[config.mk]
export PLATFORM = ihp-sg13g2
export DESIGN_NAME = pipeline_ctrl_flat
export DESIGN_NICKNAME = d
export VERILOG_FILES = /design/src/rtl/pipeline_ctrl_pkg.sv /design/src/rtl/pipeline_ctrl_if.sv /design/src/rtl/pipeline_ctrl_sat_counter.sv /design/src/rtl/pipeline_ctrl.sv /design/src/flat_wrapper.sv
export SDC_FILE = /design/constraint.sdc
export NUM_CORES = 1
export LEC_CHECK = 0
export BUFFER_PORTS_ARGS = -buffer_cell sg13g2_buf_2
export CAP_MARGIN = 20
export CORE_MARGIN = 20
export CORE_UTILIZATION = 41
export CTS_CLUSTER_DIAMETER = 80
export DETAILED_ROUTE_END_ITERATION = 10
export GPL_TIMING_DRIVEN = 0
export HOLD_SLACK_MARGIN = 0.06
export PLACE_DENSITY = 0.63
export SETUP_SLACK_MARGIN = 0.1
export SLEW_MARGIN = 20
export SYNTH_ARGS = -nofsm -noshare
export SYNTH_HDL_FRONTEND = slang
export SYNTH_SLANG_ARGS = --single-unit
[constraint.sdc]
create_clock -name clk -period 3.1 [get_ports clk]
set_input_delay 0.62 -clock clk [delete_from_list [all_inputs] [get_ports clk]]
set_output_delay 0.62 -clock clk [all_outputs]
set_load 0.03 [all_outputs]
[src/rtl/pipeline_ctrl_pkg.sv]
// Shared types and constants for the pipeline stall/flush controller:
// bus widths, stage indices, the default exception vector and the stall encoder.
package pipeline_ctrl_pkg;

    localparam int ADDR_WIDTH      = 32;
    localparam int STALL_BUS_WIDTH = 6;

    typedef logic [ADDR_WIDTH-1:0]      addr_t;
    typedef logic [STALL_BUS_WIDTH-1:0] stall_t;

    localparam int STAGE_PC  = 0;
    localparam int STAGE_IF  = 1;
    localparam int STAGE_ID  = 2;
    localparam int STAGE_EX  = 3;
    localparam int STAGE_MEM = 4;
    localparam int STAGE_WB  = 5;

    localparam addr_t EXC_VECTOR_DEFAULT = 32'hBFC0_0380;

    // Freezes PC..EXMEM while MEMWB keeps loading bubbles.
    localparam stall_t STALL_HOLD = 6'b01_1111;

    // A request from stage s stalls every stage up to and including s; WB never stalls.
    function automatic stall_t stall_from_requests(input logic [STAGE_MEM:STAGE_IF] req);
        stall_t s;
        s = '0;
        for (int k = STAGE_IF; k <= STAGE_MEM; k++) begin
            if (req[k]) begin
                for (int j = STAGE_PC; j <= k; j++) begin
                    s[j] = 1'b1;
                end
            end
        end
        return s;
    endfunction

endpackage

[src/rtl/pipeline_ctrl_if.sv]
// Signal bundle between the pipeline stages and the stall/flush controller.
// master = controller side, slave = pipeline side.
interface pipeline_ctrl_if
    import pipeline_ctrl_pkg::*;
#(
    parameter int CNT_WIDTH = 32
);
    logic                 stall_req_if;
    logic                 stall_req_id;
    logic                 stall_req_ex;
    logic                 stall_req_mem;
    logic                 if_bus_busy;
    logic                 exception_valid;
    logic                 exception_eret;
    addr_t                cp0_epc;
    logic                 counter_clear;
    stall_t               stall;
    logic                 flush;
    addr_t                flush_pc;
    logic [CNT_WIDTH-1:0] stall_cycles;
    logic [CNT_WIDTH-1:0] flush_count;

    modport master (
        input  stall_req_if, stall_req_id, stall_req_ex, stall_req_mem,
        input  if_bus_busy, exception_valid, exception_eret, cp0_epc, counter_clear,
        output stall, flush, flush_pc, stall_cycles, flush_count
    );

    modport slave (
        output stall_req_if, stall_req_id, stall_req_ex, stall_req_mem,
        output if_bus_busy, exception_valid, exception_eret, cp0_epc, counter_clear,
        input  stall, flush, flush_pc, stall_cycles, flush_count
    );

endinterface

[src/rtl/pipeline_ctrl_sat_counter.sv]
// Saturating up-counter with synchronous clear; clear takes priority over increment.
module pipeline_ctrl_sat_counter #(
    parameter int WIDTH = 32
) (
    input  logic             clk,
    input  logic             rst,
    input  logic             clear,
    input  logic             inc,
    output logic [WIDTH-1:0] count
);

    // NOTE: sequential state uses non-blocking assignments so every flop samples pre-edge values.
    always_ff @(posedge clk or posedge rst) begin
        if (rst) begin
            count <= '0;
        end else if (clear) begin
            count <= '0;
        end else if (inc && (count != '1)) begin
            count <= count + 1'b1;
        end
    end

endmodule

[src/rtl/pipeline_ctrl.sv]
// Central stall/flush controller for the 5-stage pipeline. Exceptions accepted at MEM
// flush the pipe and redirect the PC; the flush is deferred while an I-bus fetch is in flight.
module pipeline_ctrl
    import pipeline_ctrl_pkg::*;
#(
    parameter addr_t EXC_VECTOR = EXC_VECTOR_DEFAULT,
    parameter int    CNT_WIDTH  = 32
) (
    input  logic     clk,
    input  logic     rst,
    pipeline_ctrl_if.master bus
);

    localparam logic [0:0] ST_RUN        = 1'b0;
    localparam logic [0:0] ST_FLUSH_WAIT = 1'b1;

    logic [0:0] state;
    logic [0:0] state_next;
    addr_t      pending_pc;
    logic       latch_pending;
    addr_t      exc_target;
    stall_t     req_stall;

    assign req_stall  = stall_from_requests({bus.stall_req_mem, bus.stall_req_ex,
                                             bus.stall_req_id, bus.stall_req_if});
    assign exc_target = bus.exception_eret ? bus.cp0_epc : EXC_VECTOR;

    // NOTE: every output gets a default first so no path through the case infers a latch.
    always_comb begin
        state_next    = state;
        latch_pending = 1'b0;
        bus.stall     = '0;
        bus.flush     = 1'b0;
        bus.flush_pc  = '0;
        case (state)
            ST_RUN: begin
                if (!bus.exception_valid) begin
                    bus.stall = req_stall;
                end else if (!bus.if_bus_busy) begin
                    bus.flush    = 1'b1;
                    bus.flush_pc = exc_target;
                end else begin
                    bus.stall     = STALL_HOLD;
                    latch_pending = 1'b1;
                    state_next    = ST_FLUSH_WAIT;
                end
            end
            ST_FLUSH_WAIT: begin
                // The in-flight fetch cannot be aborted; everything else waits for it.
                if (bus.if_bus_busy) begin
                    bus.stall = STALL_HOLD;
                end else begin
                    bus.flush    = 1'b1;
                    bus.flush_pc = pending_pc;
                    state_next   = ST_RUN;
                end
            end
            default: state_next = ST_RUN;
        endcase
    end

    always_ff @(posedge clk or posedge rst) begin
        if (rst) begin
            state      <= ST_RUN;
            pending_pc <= '0;
        end else begin
            state <= state_next;
            if (latch_pending) begin
                pending_pc <= exc_target;
            end
        end
    end

    pipeline_ctrl_sat_counter #(.WIDTH(CNT_WIDTH)) u_stall_cnt (
        .clk   (clk),
        .rst   (rst),
        .clear (bus.counter_clear),
        .inc   (bus.stall[STAGE_PC]),
        .count (bus.stall_cycles)
    );

    pipeline_ctrl_sat_counter #(.WIDTH(CNT_WIDTH)) u_flush_cnt (
        .clk   (clk),
        .rst   (rst),
        .clear (bus.counter_clear),
        .inc   (bus.flush),
        .count (bus.flush_count)
    );

endmodule

[src/flat_wrapper.sv]
// flat-port wrapper written by rule: the top's interface ports become plain ports
module pipeline_ctrl_flat import pipeline_ctrl_pkg::*;
#(
    parameter addr_t EXC_VECTOR = EXC_VECTOR_DEFAULT,
    parameter int    CNT_WIDTH  = 32
)
  (clk, rst, bus_stall_req_if, bus_stall_req_id, bus_stall_req_ex, bus_stall_req_mem, bus_if_bus_busy, bus_exception_valid, bus_exception_eret, bus_cp0_epc, bus_counter_clear, bus_stall, bus_flush, bus_flush_pc, bus_stall_cycles, bus_flush_count);
  pipeline_ctrl_if #(.CNT_WIDTH(CNT_WIDTH)) bus_i ();
  input  logic clk;
  input  logic rst;
  input wire logic [$bits(bus_i.stall_req_if)-1:0] bus_stall_req_if;
  input wire logic [$bits(bus_i.stall_req_id)-1:0] bus_stall_req_id;
  input wire logic [$bits(bus_i.stall_req_ex)-1:0] bus_stall_req_ex;
  input wire logic [$bits(bus_i.stall_req_mem)-1:0] bus_stall_req_mem;
  input wire logic [$bits(bus_i.if_bus_busy)-1:0] bus_if_bus_busy;
  input wire logic [$bits(bus_i.exception_valid)-1:0] bus_exception_valid;
  input wire logic [$bits(bus_i.exception_eret)-1:0] bus_exception_eret;
  input wire logic [$bits(bus_i.cp0_epc)-1:0] bus_cp0_epc;
  input wire logic [$bits(bus_i.counter_clear)-1:0] bus_counter_clear;
  output wire logic [$bits(bus_i.stall)-1:0] bus_stall;
  output wire logic [$bits(bus_i.flush)-1:0] bus_flush;
  output wire logic [$bits(bus_i.flush_pc)-1:0] bus_flush_pc;
  output wire logic [$bits(bus_i.stall_cycles)-1:0] bus_stall_cycles;
  output wire logic [$bits(bus_i.flush_count)-1:0] bus_flush_count;
  assign bus_i.stall_req_if = bus_stall_req_if;
  assign bus_i.stall_req_id = bus_stall_req_id;
  assign bus_i.stall_req_ex = bus_stall_req_ex;
  assign bus_i.stall_req_mem = bus_stall_req_mem;
  assign bus_i.if_bus_busy = bus_if_bus_busy;
  assign bus_i.exception_valid = bus_exception_valid;
  assign bus_i.exception_eret = bus_exception_eret;
  assign bus_i.cp0_epc = bus_cp0_epc;
  assign bus_i.counter_clear = bus_counter_clear;
  assign bus_stall = bus_i.stall;
  assign bus_flush = bus_i.flush;
  assign bus_flush_pc = bus_i.flush_pc;
  assign bus_stall_cycles = bus_i.stall_cycles;
  assign bus_flush_count = bus_i.flush_count;
  pipeline_ctrl #(.EXC_VECTOR(EXC_VECTOR), .CNT_WIDTH(CNT_WIDTH)) u_core (.clk(clk), .rst(rst), .bus(bus_i));
endmodule
[ihp-sg13g2_excerpts/config.mk]
# Excerpt of ihp-sg13g2/config.mk
# The design's config.mk overrides what is set with ?=.
export DONT_USE_CELLS += \
sg13g2_lgcp_1 \
sg13g2_sighold \
sg13g2_slgcp_1 \
sg13g2_dfrbp_2
export IO_PLACER_V ?= Metal2
export IO_PLACER_H ?= Metal3
export MIN_ROUTING_LAYER    ?= Metal2
export MAX_ROUTING_LAYER    ?= Metal5
[ihp-sg13g2_excerpts/tech.lef]
# Excerpt of ihp-sg13g2/lef/sg13g2_tech.lef
LAYER Metal1
  TYPE ROUTING ;
  DIRECTION HORIZONTAL ;
  PITCH 0.42 ;
  WIDTH 0.16 ;
END Metal1
LAYER Metal2
  TYPE ROUTING ;
  DIRECTION VERTICAL ;
  PITCH 0.48 ;
  WIDTH 0.20 ;
END Metal2
LAYER Metal3
  TYPE ROUTING ;
  DIRECTION HORIZONTAL ;
  PITCH 0.42 ;
  WIDTH 0.20 ;
END Metal3
LAYER Metal4
  TYPE ROUTING ;
  DIRECTION VERTICAL ;
  PITCH 0.48 ;
  WIDTH 0.20 ;
END Metal4
LAYER Metal5
  TYPE ROUTING ;
  DIRECTION HORIZONTAL ;
  PITCH 0.42 ;
  WIDTH 0.20 ;
END Metal5
# Excerpt of ihp-sg13g2/lef/sg13g2_stdcell.lef
SITE CoreSite
  CLASS CORE ;
  SIZE 0.48 BY 3.78 ;
END CoreSite
[ihp-sg13g2_excerpts/setRC.tcl]
# Excerpt of ihp-sg13g2/setRC.tcl
# Resistance in kohm and capacitance in pF, per um of wire. Final timing uses extracted values instead.
set_layer_rc -layer Metal2 -resistance 2.53519E-03 -capacitance 1.69121E-04
set_layer_rc -layer Metal3 -resistance 1.54329E-03 -capacitance 1.82832E-04
set_layer_rc -layer Metal4 -resistance 6.31424E-04 -capacitance 1.66454E-04
set_layer_rc -layer Metal5 -resistance 6.84051E-04 -capacitance 8.57431E-05
set_wire_rc -signal -resistance 2.07259E-03 -capacitance 1.73072E-04
set_wire_rc -clock -resistance 2.48603E-03 -capacitance 1.44812E-04
[ihp-sg13g2_excerpts/cells.lib]
/* Excerpt of the cell library that the flow read, with its values unchanged. It holds, for a
   selection of cell families, the type with the most total area after synthesis of the first run.
   It also covers part of the worst setup path after synthesis of the first run. Some of that path's
   arcs have their delay table, in full. Everything else is left out. */
/* ihp-sg13g2/lib/sg13g2_stdcell_typ_1p20V_25C.lib */
library (sg13g2_stdcell_typ_1p20V_25C) {
  delay_model : table_lookup;
  capacitive_load_unit (1,pf);
  leakage_power_unit : "1pW";
  time_unit : "1ns";
  voltage_unit : "1V";
  input_threshold_pct_fall : 50;
  input_threshold_pct_rise : 50;
  nom_temperature : 25;
  nom_voltage : 1.2;
  output_threshold_pct_fall : 50;
  output_threshold_pct_rise : 50;
  slew_lower_threshold_pct_fall : 20;
  slew_lower_threshold_pct_rise : 20;
  slew_upper_threshold_pct_fall : 80;
  slew_upper_threshold_pct_rise : 80;
  operating_conditions (sg13g2_stdcell_typ_1p20V_25C) {
    process : 1;
    temperature : 25;
    voltage : 1.2;
  }
  lu_table_template (TIMING_DELAY_7x7ds1) {
    variable_1 : input_net_transition;
    variable_2 : total_output_net_capacitance;
  }
  cell (sg13g2_buf_1) {
    area : 7.2576;
    pin (X) {
      direction : "output";
      function : "A";
      max_capacitance : 0.3;
      timing () {
        related_pin : "A";
        timing_sense : positive_unate;
        timing_type : combinational;
        cell_fall (TIMING_DELAY_7x7ds1) {
          index_1 ("0.0186, 0.0966, 0.174, 0.3294, 0.6408, 1.263, 2.5074");
          index_2 ("0.001, 0.0234, 0.039, 0.0648, 0.108, 0.18, 0.3");
          values ( \
            "0.0526983, 0.107891, 0.142774, 0.200168, 0.296146, 0.455843, 0.722237", \
            "0.0854813, 0.142136, 0.177085, 0.234525, 0.330515, 0.491617, 0.756459", \
            "0.105421, 0.163464, 0.198522, 0.256115, 0.352066, 0.511884, 0.778005", \
            "0.132725, 0.194589, 0.229552, 0.287209, 0.383192, 0.54323, 0.809102", \
            "0.16867, 0.237272, 0.27227, 0.32979, 0.425438, 0.585066, 0.851331", \
            "0.212305, 0.292907, 0.329177, 0.387075, 0.482603, 0.641712, 0.908017", \
            "0.262584, 0.362418, 0.402889, 0.463657, 0.559591, 0.719389, 0.985341" \
          );
        }
      }
    }
    pin (A) {
      direction : "input";
      capacitance : 0.00226339;
    }
  }
  cell (sg13g2_dfrbpq_1) {
    area : 48.9888;
    cell_leakage_power : 510.516;
    pin (Q) {
      direction : "output";
      function : "IQ";
      max_capacitance : 0.3;
    }
    pin (CLK) {
      direction : "input";
      capacitance : 0.00276968;
    }
    pin (D) {
      direction : "input";
      capacitance : 0.00141962;
    }
    pin (RESET_B) {
      direction : "input";
      capacitance : 0.00508666;
    }
    ff (IQ,IQN) {
      clear : "RESET_B'";
      clocked_on : "CLK";
      next_state : "D";
    }
  }
  cell (sg13g2_nand2_1) {
    area : 7.2576;
    cell_leakage_power : 81.2456;
    pin (Y) {
      direction : "output";
      function : "!(A*B)";
      max_capacitance : 0.3;
    }
    pin (A) {
      direction : "input";
      capacitance : 0.00288593;
    }
    pin (B) {
      direction : "input";
      capacitance : 0.00297812;
    }
  }
  cell (sg13g2_nor2_1) {
    area : 7.2576;
    pin (Y) {
      direction : "output";
      function : "!(A+B)";
      max_capacitance : 0.3;
      timing () {
        related_pin : "A";
        timing_sense : negative_unate;
        timing_type : combinational;
        cell_rise (TIMING_DELAY_7x7ds1) {
          index_1 ("0.0186, 0.0966, 0.174, 0.3294, 0.6408, 1.263, 2.5074");
          index_2 ("0.001, 0.0234, 0.039, 0.0648, 0.108, 0.18, 0.3");
          values ( \
            "0.0419479, 0.172917, 0.262696, 0.410879, 0.65908, 1.07259, 1.76256", \
            "0.0656106, 0.20404, 0.294121, 0.442904, 0.691418, 1.10509, 1.79543", \
            "0.078468, 0.231196, 0.322426, 0.471306, 0.720053, 1.13415, 1.82326", \
            "0.0942048, 0.278964, 0.376611, 0.528871, 0.778382, 1.19248, 1.88214", \
            "0.113173, 0.354733, 0.468592, 0.635964, 0.89528, 1.31255, 2.0027", \
            "0.138483, 0.462657, 0.607311, 0.806095, 1.09842, 1.54006, 2.23976", \
            "0.171975, 0.607649, 0.801928, 1.06065, 1.41535, 1.92632, 2.68189" \
          );
        }
      }
    }
    pin (A) {
      direction : "input";
      capacitance : 0.00304068;
    }
    pin (B) {
      direction : "input";
      capacitance : 0.00291906;
    }
  }
  cell (sg13g2_o21ai_1) {
    area : 9.072;
    cell_leakage_power : 126.64;
    pin (Y) {
      direction : "output";
      function : "!((A1+A2)*B1)";
      max_capacitance : 0.3;
    }
    pin (A1) {
      direction : "input";
      capacitance : 0.00337155;
    }
    pin (A2) {
      direction : "input";
      capacitance : 0.0033406;
    }
    pin (B1) {
      direction : "input";
      capacitance : 0.00320963;
    }
  }
}
== After elaboration in Yosys (flattened, before gate mapping) ==
Index checks and enable logic that the tools add are counted.

* Register bits: 97
* Bits in latches: 0
* RAM bits: 0
* Memory bits (read-only): 0
* Input bits: 42
* Word-level logic and storage cells: 36
* Memories: 0

* Add/sub/neg operators: 2
* Multipliers: 0
* Div/mod/pow operators: 0
* Magnitude comparators: 0
* Equality and inequality tests: 2
* Shifts and indexed selects: 0
* Multiplexer cells: 23
* Bitwise operators: 1
* Reductions and logical operators: 4

{| class="wikitable"
|+ Operators with widths
! operator !! number
|-
| 2-to-1 mux 32 bit || 8
|-
| adder 32 x 1 -> 32 bit (second input constant) || 2
|-
| != test 32 bit (second input constant) || 2
|-
| one-hot mux 32 bit (2 select lines) || 1
|-
| one-hot mux 6 bit (2 select lines) || 1
|-
| 2-to-1 mux 5 bit || 2
|-
| 2-to-1 mux 6 bit || 1
|-
| 2-to-1 mux 1 bit || 5
|-
| 2-to-1 mux 4 bit || 1
|-
| one-hot mux 1 bit (2 select lines) || 2
|-
| nonzero test 2 bit || 2
|-
| 2-to-1 mux 3 bit || 1
|-
| logical AND 1 bit || 2
|-
| 2-to-1 mux 2 bit || 1
|-
| inverter 1 bit || 1
|}

== Longest topological paths before layout ==
Gate-level depths: netlist of the first run.

* Depth after elaboration: 9
* Mapped depth: 9
* Gate-level depth less buffers: 6

== Hierarchy ==
Synthesis of the first run repeated with hierarchy kept, for this count alone.

* Cell total of the unflattened synthesis: 636
* Area, all modules: 9968.3 sq um

{| class="wikitable"
|+ By module, submodules not included
! module !! times used !! cells each !! area each (sq um)
|-
| pipeline_ctrl_sat_counter || 2 || 204 || 3280.4
|-
| pipeline_ctrl || 1 || 228 || 3407.4
|}

== Worst setup path after synthesis of the first run ==
OpenSTA, ideal clock, no wires.

* Path type: input -> output
* Start: input bus_if_bus_busy
* End: output bus_stall[2]
* Arrival: 1.358 ns
* Required time: 2.480 ns
* Path slack: 1.122 ns
* Cell stages on the path: 3
* Buffers on the path: 1
* Path through: buf_1 nor2_1 nor2_1

* Cells in the longest elaborated chain, start to end: 3

{| class="wikitable"
|+ RTL lines
! element !! RTL line !! text
|-
| start, declared || flat_wrapper.sv:15 || <nowiki>input wire logic [$bits(bus_i.if_bus_busy)-1:0] bus_if_bus_busy;</nowiki>
|-
| 2-to-1 mux 5 bit * || pipeline_ctrl.sv:39, pipeline_ctrl.sv:50 ||
|-
| 2-to-1 mux 6 bit || pipeline_ctrl.sv:37 || <nowiki>if (!bus.exception_valid) begin</nowiki>
|-
| one-hot mux 6 bit (2 select lines) * || pipeline_ctrl.sv:35 || <nowiki>case (state)</nowiki>
|-
| end, declared || flat_wrapper.sv:20 || <nowiki>output wire logic [$bits(bus_i.stall)-1:0] bus_stall;</nowiki>
|}

Mark *: on every way between the ends. The rest lies on a longest branch, timed or not.

== Worst setup path in the final report of the first run ==
* Start: input bus_if_bus_busy
* End: output bus_flush_pc[13]

* Cells in the longest elaborated chain, start to end: 3

{| class="wikitable"
|+ RTL lines
! element !! RTL line !! text
|-
| 2-to-1 mux 32 bit || pipeline_ctrl.sv:39 || <nowiki>end else if (!bus.if_bus_busy) begin</nowiki>
|-
| 2-to-1 mux 32 bit || pipeline_ctrl.sv:37 ||
|-
| one-hot mux 32 bit (2 select lines) * || pipeline_ctrl.sv:35 ||
|-
| end, declared || flat_wrapper.sv:22 || <nowiki>output wire logic [$bits(bus_i.flush_pc)-1:0] bus_flush_pc;</nowiki>
|}

Marks and branches as above.

== Cells and area after synthesis of the first run, for the excerpt's cell types ==
{| class="wikitable"
|+ Cells by type
! cell type !! number !! area of all instances (sq um)
|-
| dfrbpq_1 || 97 || 4751.9
|-
| nand2_1 || 105 || 762.0
|-
| o21ai_1 || 71 || 644.1
|-
| nor2_1 || 69 || 500.8
|-
| buf_1 || 40 || 290.3
|-
| types not in the excerpt (25) || 218 || 2416.8
|-
| total || 600 || 9365.9
|}

== Cell delays on the worst setup path before layout of the first run ==
OpenSTA, ideal clock, no wires.

* Path type: input -> output
* Input arrival: 0.6200 ns

{| class="wikitable"
|+ Arc by arc
! cell type !! pins !! edges !! input transition (ns) !! fanout !! output load (pF) !! arc delay (ns) !! output arrival (ns)
|-
| buf_1 || A -> X || fall -> fall || 0.0000 || 7 || 0.0218 || 0.0957 || 0.7157
|-
| nor2_1 || A -> Y || fall -> rise || 0.0749 || 9 || 0.0541 || 0.3723 || 1.0881
|-
| nor2_1 || A -> Y || rise -> fall || 0.4538 || 1 || 0.0300 || 0.2702 || 1.3582
|}

* Arrival: 1.3582 ns
* Required time: 2.4800 ns
* Path slack: 1.1218 ns

==> results_dict.tcl, run 1 <==
set metrics [dict create \
    syn_avg_cell_area_um2 15.6 \
    ys_types 30 \
    die_y_um 191 \
    syn_inst 600 \
    grt_pass1_wl_um 33800 \
    p_seq_frac 0.563 \
    post_cts_resized 0 \
    syn_nets 642 \
    switchingPower_uw 554 \
    critical-path-max-stage-delay_ns 0.20 \
    hpwl_um 17600 \
    drv_fanout 1 \
    final_util 0.531 \
    clock_latency_ns 0.30 \
    setup_viol 0 \
    cp-end-kind "primary output" \
    crit_type "input pin to primary output" \
    path_common_cell "buf_1" \
    cts_tree "built" \
    ys_ff_latch 97 \
    synth_top_area_frac 0.507 \
    failed_checks "fanout limit" \
    finalHoldWorstSlack_ns 0.287 \
    core_um2 22200 \
    antenna_left 0 \
    grt_max_degree 17 \
    period_share 0.708 \
    cp_max_fo 8 \
    slew_viol_final 0 \
    maxCapViolCount 0 \
    status "finished with violations" \
    worstHoldPathType "flip-flop to flip-flop" \
    grt.overflow.total 0 \
    tightest_slew_ns 0.441 \
    drt-total-wl_um 21800 \
    cts_buffers 17 \
    fmax_ghz 0.456 \
    cts.sinks 97 \
    cts_max_level 4 \
    synthesis.area_um2 9370 \
    crit_required_ns 2.48 \
    pwr-share-comb 0.069 \
    p_leak_nw 713 \
    hold_violations 0 \
    drc 0 \
    avgRoutedWirePerCell_um 26.7 \
    drive_above_1_share 0.203 \
    die_x_um 191 \
    cp-start-kind "input pin" \
    fin_cells 817 \
    drt-initial-drc-count 212 \
    via_per_inst 5.88 \
    clockPowerShare 0.368 \
    synth_ff_type "dfrbpq_1" \
    clkTransAtPathRegs_ns 0.03 \
    n_antenna_cell 0 \
    fin_nets 846 \
    synth_area_leaders "dfrbpq_1 (51%), nand2_1 (8.1%), o21ai_1 (6.9%)" \
    rows 39 \
    cts.path.max_buffers 2 \
    slew-limit-headroom 0.824 \
    clockRootBuffer "buf_8" \
    dieArea_um2 36500 \
    ys_warn_count 1 \
    place_area_um2 11000 \
    cts_setup_buffers 0 \
    final_area_um2 11800 \
    crit_arrival_ns 1.57 \
    placedCellCount 785 \
    antenna_found_initial 0 \
    p_total_mw 3.19 \
    peakVddDrop_v 0.00436 \
    path_cells "buf_1 -> nor2b_1 -> buf_1 -> buf_1 -> buf_1 -> nand2_1 -> o21ai_1 -> buf_2" \
    cp_slowest_cell "buf_1" \
    intPower_mw 2.63 \
    finalCriticalPeriod_ns 2.19 \
    grt_use_total 0.0808 \
    firstDrtPassIters 4 \
    clock_skew_ns 0.00323 \
    pwr_density_cell_nw_per_um2 270 \
    area_growth_pct 25.9 \
    vias 4808 \
    first_global_vias 4919 \
    ctsHoldBuffers 0 \
    place_congestion 0.587 \
    start_util 0.422 \
    ioPinCount 145 \
    swShare 0.174 \
    yosys.area.top_type "dfrbpq_1" \
    yosysSeqAreaShare 0.507 \
    port_buffers 140 \
    rsz0062_at_grt "false" \
    nWellTaps 0 \
]
## worst paths after layout
path / from / end / slack [ns] / depth (start not counted)
min: u_core.pending_pc[12]$_DFFE_PP0P_ / u_core.pending_pc[12]$_DFFE_PP0P_ / 0.29 / 2
max in group asynchronous: rst / u_core.pending_pc[26]$_DFFE_PP0P_ / 1.82 / 5
min reg2reg: u_core.pending_pc[12]$_DFFE_PP0P_ / u_core.pending_pc[12]$_DFFE_PP0P_ / 0.29 / 2
min in group asynchronous: rst / u_core.pending_pc[18]$_DFFE_PP0P_ / 0.89 / 4
max: bus_if_bus_busy / bus_flush_pc[13] / 0.91 / 8
max reg2reg: u_core.u_flush_cnt.count[2]$_DFFE_PP0P_ / u_core.u_flush_cnt.count[21]$_DFFE_PP0P_ / 1.24 / 8
## per-stage QoR
stage	TNS, ns	setup WS, ns
after floorplan	0	0.601
after global placement	-12.23	-0.162
after detailed placement	0	0.895
after CTS	0	0.891
after global routing	0	0.785
final	0	0.906
## worst max-delay path, delay by kind of cell
| family | cells | cell delay [ns] |
|---|---|---|
| buffers and inverters | 5 | 0.74 |
| AO/OA/AOI/OAI | 1 | 0.05 |
| AND/OR/NAND/NOR | 2 | 0.17 |
## layer usage
metal	GRT usage	up-vias	wire length, µm
Metal1	-	2507	-
Metal4	0	0	241
Metal2	0.204	2248	11800
Metal5	0	-	0
Metal3	0.128	53	9740
## area by class of cell
class | instances | area [µm²]
timing repair buffer | 185 | 1600
buffer | 43 | 332
multi-input combinational | 439 | 4170
tie | 1 | 7.26
inverter | 20 | 109
sequential | 97 | 4750
clock buffer | 17 | 749
fill | 1287 | 10400
clock inverter | 15 | 81.6
## placed cells by master (no fill, tap or decap), types with 20 or more instances in the layout
cell      count
buf_2       142
nand2_1     105
dfrbpq_1     97
buf_1        85
o21ai_1      71
nor2_1       69
xnor2_1      37
inv_1        35
nor3_1       24
nand3_1      21
nor2b_1      20
## sequential cells by signal, indices dropped and copies added, names as in the netlist
name,count
u_core.state,1
u_core.pending_pc,32
u_core.u_stall_cnt.count,32
u_core.u_flush_cnt.count,32
## kinds of logic (layout without fill, tap and decap cells)
logic type             Yosys count  count (layout)  synth area share
multiplexers                     3               3           0.00581
flip-flops                      97              97             0.507
XOR/XNOR                        46              46            0.0713
other                            1               1          0.000775
AND/OR/NAND/NOR                308             308             0.287
buffers and inverters           63             280            0.0471
AO/OA/AOI/OAI                   82              82            0.0802
## power groups by stage
| stage | clock network (mW) | registers (mW) | logic (mW) |
|---|---|---|---|
| 3_5_place_dp | 0 | 1.81 | 0.222 |
| 3_3_place_gp | 0 | 1.82 | 0.203 |
| 4_1_cts | 1.19 | 1.79 | 0.223 |
| 6_report | 1.17 | 1.79 | 0.221 |
| 2_1_floorplan | 0 | 1.82 | 0.125 |
| 5_1_grt | 1.24 | 1.80 | 0.245 |
## synth_stat cells, types with 2 or more instances
cell type	n
nor4_1	13
nor3_2	2
xnor2_1	37
nand4_1	15
nand3_1	21
buf_2	2
and3_1	10
and2_1	7
buf_1	40
or4_1	2
nor3_1	24
mux2_1	3
nand2b_1	2
dfrbpq_1	97
a21oi_1	9
nor2_1	69
nor2b_1	20
and4_1	12
a21o_1	2
inv_1	20
nand2_1	105
o21ai_1	71
nand3b_1	2
xor2_1	9
Note: power is estimated with default switching activity, not from simulation.
==> run 2, diff against run 1 <==
--- a/config.mk
+++ b/config.mk
@@ -5,6 +5,7 @@
 export SDC_FILE = /design/constraint.sdc
 export NUM_CORES = 1
 export LEC_CHECK = 0
+export ABC_AREA = 1
 export BUFFER_PORTS_ARGS = -buffer_cell sg13g2_buf_2
 export CAP_MARGIN = 20
 export CORE_MARGIN = 20
@@ -13,7 +14,7 @@
 export DETAILED_ROUTE_END_ITERATION = 10
 export GPL_TIMING_DRIVEN = 0
 export HOLD_SLACK_MARGIN = 0.06
-export PLACE_DENSITY = 0.63
+export PLACE_DENSITY = 0.65
 export SETUP_SLACK_MARGIN = 0.1
 export SLEW_MARGIN = 20
 export SYNTH_ARGS = -nofsm -noshare
==> constraint.sdc (replaced) <==
create_clock -name clk -period 1.9 [get_ports clk]
set_input_delay 0.38 -clock clk [delete_from_list [all_inputs] [get_ports clk]]
set_output_delay 0.38 -clock clk [all_outputs]
set_load 0.03 [all_outputs]
==> run 2 against run 1 <==
The run ends with fanout limit, setup timing unresolved. Utilization grew 17 points. Register-to-register slack got worse by 2.8 ns. Sequential power is 64% higher. Combinational power increased to 3.0 times the previous value. Global-route usage increased by 3.0 points. Cell area is 40% higher. Sequential share of layout area is 11 points lower. Critical path depth up 33. Via count up 58%.
==> results_dict.tcl, run 2 <==
set metrics [dict create \
    status "finished with violations" \
    failed_checks "fanout limit, setup timing" \
    cp_max_fo 4 \
    drv_fanout 1 \
    hpwl_um 19100 \
    synth_top_area_frac 0.480 \
    yosys.area.top_type "dfrbpq_1" \
    slew_viol_final 0 \
    clkTransAtPathRegs_ns 0.03 \
    setup_viol 64 \
    hold_depth 3 \
    final_cell_mix "buf_1 (311), buf_2 (197), nand3_1 (102)" \
    syn_nets 743 \
    die_x_um 195 \
    grt_pass1_wl_um 48700 \
    firstDrtPassIters 5 \
    synth_area_leaders "dfrbpq_1 (48%), nand3_1 (9.3%), o21ai_1 (9.2%)" \
    synthesis.area_um2 9900 \
    area_growth_pct 66.1 \
    yosysMostFrequentCell "nand2_1" \
    avgRoutedWirePerCell_um 29.1 \
    first_global_vias 7080 \
    worstHoldPathType "input pin to flip-flop" \
    maxCapViolCount 0 \
    metal4_usage 0.0148 \
    gr-usage-metal2 0.274 \
    cp_slowest_cell "dfrbpq_2" \
    finalHoldWorstSlack_ns 0.258 \
    critical-path-max-stage-delay_ns 0.20 \
    crit_type "flip-flop to flip-flop" \
    grt_max_degree 17 \
    clockRootBuffer "buf_8" \
    ioPinCount 145 \
    top_usage_layer "Metal2" \
    grt_use_total 0.111 \
    fin_nets 1278 \
    rows 40 \
    syn_avg_cell_area_um2 14.1 \
    rsz0062_at_grt "true" \
    n_antenna_cell 0 \
    period_share 1.82 \
    cts_tree "built" \
    syn_inst 701 \
    crit_arrival_ns 3.63 \
    p_leak_nw 594 \
    final_util 0.702 \
    grt.overflow.total 0 \
    core_um2 23400 \
    grtUsagemetal3 0.168 \
    cts_max_level 4 \
    ys_warn_count 1 \
    ctsHoldBuffers 0 \
    cp-start-kind "flip-flop" \
    fmax_ghz 0.290 \
    cts.path.max_buffers 2 \
    drt-initial-drc-count 738 \
    cts.sinks 97 \
    clock_skew_ns 0.00474 \
    dieArea_um2 38200 \
    rr_worst_depth 41 \
    setup_ws_ns -1.55 \
    antenna_left 0 \
    drc 0 \
    start_util 0.423 \
    vias 7591 \
    hold_violations 0 \
    clock_latency_ns 0.30 \
    slew-limit-headroom 0.873 \
    pwr_density_cell_nw_per_um2 337 \
    cts_buffers 17 \
    via_per_inst 6.08 \
    port_buffers 141 \
    ys_ff_latch 97 \
    final_common_cell "buf_1" \
    place_congestion 0.590 \
    tightest_slew_ns 0.317 \
    yosysSeqAreaShare 0.480 \
    ys_types 26 \
    die_y_um 195 \
    antenna_found_initial 0 \
    peakVddDrop_v 0.00518 \
    path_common_cell "buf_1" \
    nWellTaps 0 \
    drive_above_1_share 0.298 \
    largestRegisters "u_core.pending_pc (32), u_core.u_flush_cnt.count (32), u_core.u_stall_cnt.count (32)" \
    crit_required_ns 2.08 \
    finalCriticalPeriod_ns 3.45 \
    synth_ff_type "dfrbpq_1" \
    drt-total-wl_um 36300 \
    cp-end-kind "flip-flop" \
    yosys-top-cells-count "nand2_1 (104), nand3_1 (102), o21ai_1 (100), dfrbpq_1 (97), inv_1 (92)" \
]
==> run 2: what timing repair did <==
action,in CTS,in global routing
setup buffers,289,27
setup endpoints to repair,72,92
resized for setup,119,123
pin swaps,65,64
==> run 2: worst max-delay path: cells and delay by family (launching register included) <==
family	cells	cell delay [ns]
DFF	1	0.20
and+or+nand+nor	8	0.66
buffers and inverters	33	2.46
==> run 2: metrics by stage <==
step / setup TNS [ns] / cell area [µm²] / total power, mW / cells / setup WS (ns)
floorplan: -61.19 / 10000 / 3.27 / 701 / -0.987
global placement: -85.35 / 11300 / 3.44 / 842 / -1.40
detailed placement: -98.95 / 11700 / 3.47 / 901 / -1.65
CTS: -57.22 / 15500 / 5.50 / 1222 / -1.06
global route: -93.89 / 16500 / 5.71 / 1249 / -1.72
finish: -82.20 / 16500 / 5.55 / 1249 / -1.55
==> run 2: logic make-up (layout without fill, tap and decap cells) <==
group | Yosys count | count (layout) | share of synthesized area
other cells | 1 | 1 | 0.000733
simple gates | 330 | 330 | 0.296
compound gates | 123 | 123 | 0.113
buf+inv | 138 | 686 | 0.0921
xor+xnor | 12 | 12 | 0.0176
flops | 97 | 97 | 0.480
==> run 2: metal layers <==
layer	vias up	wire length, µm
Metal1	3495	-
Metal2	3523	16700
Metal3	560	15000
Metal4	13	4540
Metal5	-	50
==> run 2: power breakdown <==
part | internal [mW] | total (mW) | switching (mW)
clock network | 1.29 | 1.95 | 0.668
logic | 0.261 | 0.653 | 0.391
registers | 2.91 | 2.94 | 0.0283
total | 4.46 | 5.55 | 1.09
==> run 2: path summary, 6_finish.rpt <==
kind / from / to / slack, ns
max: u_core.u_stall_cnt.count[1]$_DFFE_PP0P_ / u_core.u_stall_cnt.count[8]$_DFFE_PP0P_ / -1.55
min: bus_cp0_epc[15] / u_core.pending_pc[15]$_DFFE_PP0P_ / 0.26
max reg2reg: u_core.u_stall_cnt.count[1]$_DFFE_PP0P_ / u_core.u_stall_cnt.count[8]$_DFFE_PP0P_ / -1.55
min reg2reg: u_core.u_stall_cnt.count[31]$_DFFE_PP0P_ / u_core.u_stall_cnt.count[31]$_DFFE_PP0P_ / 0.30
max in group asynchronous: rst / u_core.u_flush_cnt.count[13]$_DFFE_PP0P_ / 0.72
min in group asynchronous: rst / u_core.u_flush_cnt.count[30]$_DFFE_PP0P_ / 0.48
==> run 2: cell type report <==
| cell class | count | area, µm² |
|---|---|---|
| tie | 1 | 7.26 |
| clock inverter | 15 | 81.6 |
| buffer | 46 | 670 |
| clock buffer | 17 | 749 |
| timing repair buffer | 516 | 5100 |
| inverter | 92 | 543 |
| sequential | 97 | 4770 |
| fill | 1048 | 6990 |
| multi-input combinational | 465 | 4540 |
==> run 3, diff against run 2 <==
--- a/config.mk
+++ b/config.mk
@@ -6,6 +6,7 @@
 export NUM_CORES = 1
 export LEC_CHECK = 0
 export ABC_AREA = 1
+export ABC_CLOCK_PERIOD_IN_PS = 2900
 export BUFFER_PORTS_ARGS = -buffer_cell sg13g2_buf_2
 export CAP_MARGIN = 20
 export CORE_MARGIN = 20
@@ -14,6 +15,7 @@
 export DETAILED_ROUTE_END_ITERATION = 10
 export GPL_TIMING_DRIVEN = 0
 export HOLD_SLACK_MARGIN = 0.06
+export MAX_ROUTING_LAYER = Metal4
 export PLACE_DENSITY = 0.65
 export SETUP_SLACK_MARGIN = 0.1
 export SLEW_MARGIN = 20
==> constraint.sdc (replaced) <==
create_clock -name clk -period 2.9 [get_ports clk]
set_input_delay 0.58 -clock clk [delete_from_list [all_inputs] [get_ports clk]]
set_output_delay 0.58 -clock clk [all_outputs]
set_load 0.03 [all_outputs]
==> run 3 against run 2 <==
The flow still finishes with violations (fanout limit, setup timing). Sequential share of layout area is 3.0 points higher. Fmax fell by 2.9%. Die area unchanged. Sequential cell count unchanged. First-iteration DRC count fell by 44%. Total power is 35% lower. Worst hold slack improved by 0.044 ns. Global-route usage rose by 3.1 points. Sequential power is 34% lower. Setup slack improved by 0.90 ns. Highest routed layer is now Metal4.
==> results_dict.tcl, run 3 (same netlist as run 2, synthesis figures left out) <==
set metrics [dict create \
    status "finished with violations" \
    failed_checks "fanout limit, setup timing" \
    period_share 1.23 \
    swShare 0.194 \
    antenna_left 0 \
    switchingPower_uw 701 \
    drc 0 \
    final_common_cell "buf_1" \
    setup_viol 40 \
    hpwl_um 19800 \
    grt_use_total 0.142 \
    cp_slowest_cell "dfrbpq_2" \
    dr_wl_metal4_um 2460 \
    clockRootBuffer "buf_8" \
    pwr-share-comb 0.110 \
    dieArea_um2 38200 \
    maxCapViolCount 0 \
    grt_pass1_wl_um 44600 \
    rows 40 \
    drive_above_1_share 0.247 \
    ioPinCount 145 \
    antenna_found_initial 0 \
    metal3WireLength_um 12400 \
    slew_viol_final 0 \
    p_leak_nw 649 \
    clock_skew_ns 0.00580 \
    crit_arrival_ns 3.74 \
    finalHoldWorstSlack_ns 0.303 \
    fmax_ghz 0.281 \
    vias 6815 \
    place_ws_ns -0.671 \
    n_fill_cell 1180 \
    tightest_slew_ns 0.327 \
    worstHoldPathType "flip-flop to flip-flop" \
    ctsHoldBuffers 0 \
    firstDrtPassIters 5 \
    cp-end-kind "flip-flop" \
    rsz0062_at_grt "true" \
    core_um2 23400 \
    finalCriticalPeriod_ns 3.55 \
    fin_nets 1200 \
    cp-start-kind "flip-flop" \
    path_common_cell "buf_1" \
    drt-initial-drc-count 410 \
    cts.sinks 97 \
    cts.path.max_buffers 2 \
    die_y_um 195 \
    cp_max_fo 2 \
    nWellTaps 0 \
    peakVddDrop_v 0.00345 \
    start_util 0.423 \
    cts_tree "built" \
    crit_type "flip-flop to flip-flop" \
    die_x_um 195 \
    pwr_density_cell_nw_per_um2 242 \
    grt.overflow.total 0 \
    slew-limit-headroom 0.870 \
    critical-path-max-stage-delay_ns 0.19 \
    largestRegisters "u_core.pending_pc (32), u_core.u_flush_cnt.count (32), u_core.u_stall_cnt.count (32)" \
    clock_latency_ns 0.30 \
    hold_violations 0 \
    n_antenna_cell 0 \
    cts_buffers 17 \
    area_growth_pct 50.1 \
    intPower_mw 2.90 \
    wirelength_metal2_um 16100 \
    place_congestion 0.726 \
    multi_input_area_um2 4410 \
    grt_max_degree 17 \
    setup_ws_ns -0.655 \
    port_buffers 141 \
    register_area_um2 4760 \
    clkTransAtPathRegs_ns 0.03 \
    final_cell_mix "buf_1 (279), buf_2 (177), inv_1 (104)" \
    first_global_vias 6396 \
    avgRoutedWirePerCell_um 26.5 \
    p_seq_frac 0.534 \
    drt-total-wl_um 31000 \
    via_per_inst 5.82 \
    crit_required_ns 3.08 \
    drv_fanout 1 \
    clockPowerShare 0.355 \
    cts_max_level 4 \
]
[run 3: repair_timing]
item                                   4_1_cts  5_1_grt
resized for setup                           42       79
setup endpoints to repair                   64       66
endpoints found under the hold margin        0        0
pin swaps                                   44       33
setup buffers                              194       44
[run 3: path summary, 6_finish.rpt]
path	start	to	slack, ns	depth (start not counted)
min in group asynchronous	rst	u_core.u_flush_cnt.count[3]$_DFFE_PP0P_	0.78	3
max	u_core.u_flush_cnt.count[1]$_DFFE_PP0P_	u_core.u_flush_cnt.count[3]$_DFFE_PP0P_	-0.65	47
max in group asynchronous	rst	u_core.pending_pc[11]$_DFFE_PP0P_	1.73	5
min reg2reg	u_core.pending_pc[18]$_DFFE_PP0P_	u_core.pending_pc[18]$_DFFE_PP0P_	0.30	2
max reg2reg	u_core.u_flush_cnt.count[1]$_DFFE_PP0P_	u_core.u_flush_cnt.count[3]$_DFFE_PP0P_	-0.65	47
min	u_core.pending_pc[18]$_DFFE_PP0P_	u_core.pending_pc[18]$_DFFE_PP0P_	0.30	2
[run 3: area by class of cell]
cell class                      instances  area share
Tie cell                                1    0.000488
Inverter                               92      0.0343
Clock inverter                         15     0.00549
Sequential cell                        97       0.320
Timing Repair Buffer                  438       0.261
Clock buffer                           17      0.0504
Buffer                                 46      0.0318
Multi-Input combinational cell        465       0.296
[run 3: per-stage QoR]
stage / power (mW) / cell area [µm²] / TNS [ns] / instances / util
4_1_cts: 3.58 / 14100 / -0.329 / 1127 / 0.602
3_5_place_dp: 2.27 / 11700 / -34.42 / 901 / 0.499
2_1_floorplan: 2.14 / 10000 / 0 / 701 / -
3_3_place_gp: 2.26 / 11300 / -55.82 / 842 / 0.481
5_1_grt: 3.71 / 14900 / -20.50 / 1171 / 0.634
6_report: 3.60 / 14900 / -9.14 / 1171 / 0.634
[run 3: power by group through the flow]
stage                     registers, mW  clock network, mW  logic [mW]
final                              1.93               1.28       0.398
after global routing               1.93               1.35       0.435
after CTS                          1.93               1.29       0.366
after detailed placement           1.94                  0       0.329
after global placement             1.95                  0       0.306
after floorplan                    1.95                  0       0.188
[run 3: layer usage]
| layer | vias to the layer above | track usage | share of wire |
|---|---|---|---|
| Metal5 | - | - | 0 |
| Metal4 | 0 | 0.0103 | 0.079 |
| Metal3 | 365 | 0.149 | 0.40 |
| Metal2 | 3104 | 0.264 | 0.52 |
| Metal1 | 3346 | - | - |
[run 3: worst max-delay path, delay by kind of cell (launching register included)]
family	cells	cell delay [ns]
buf+inv	41	2.90
simple gates	6	0.36
flops	1	0.19
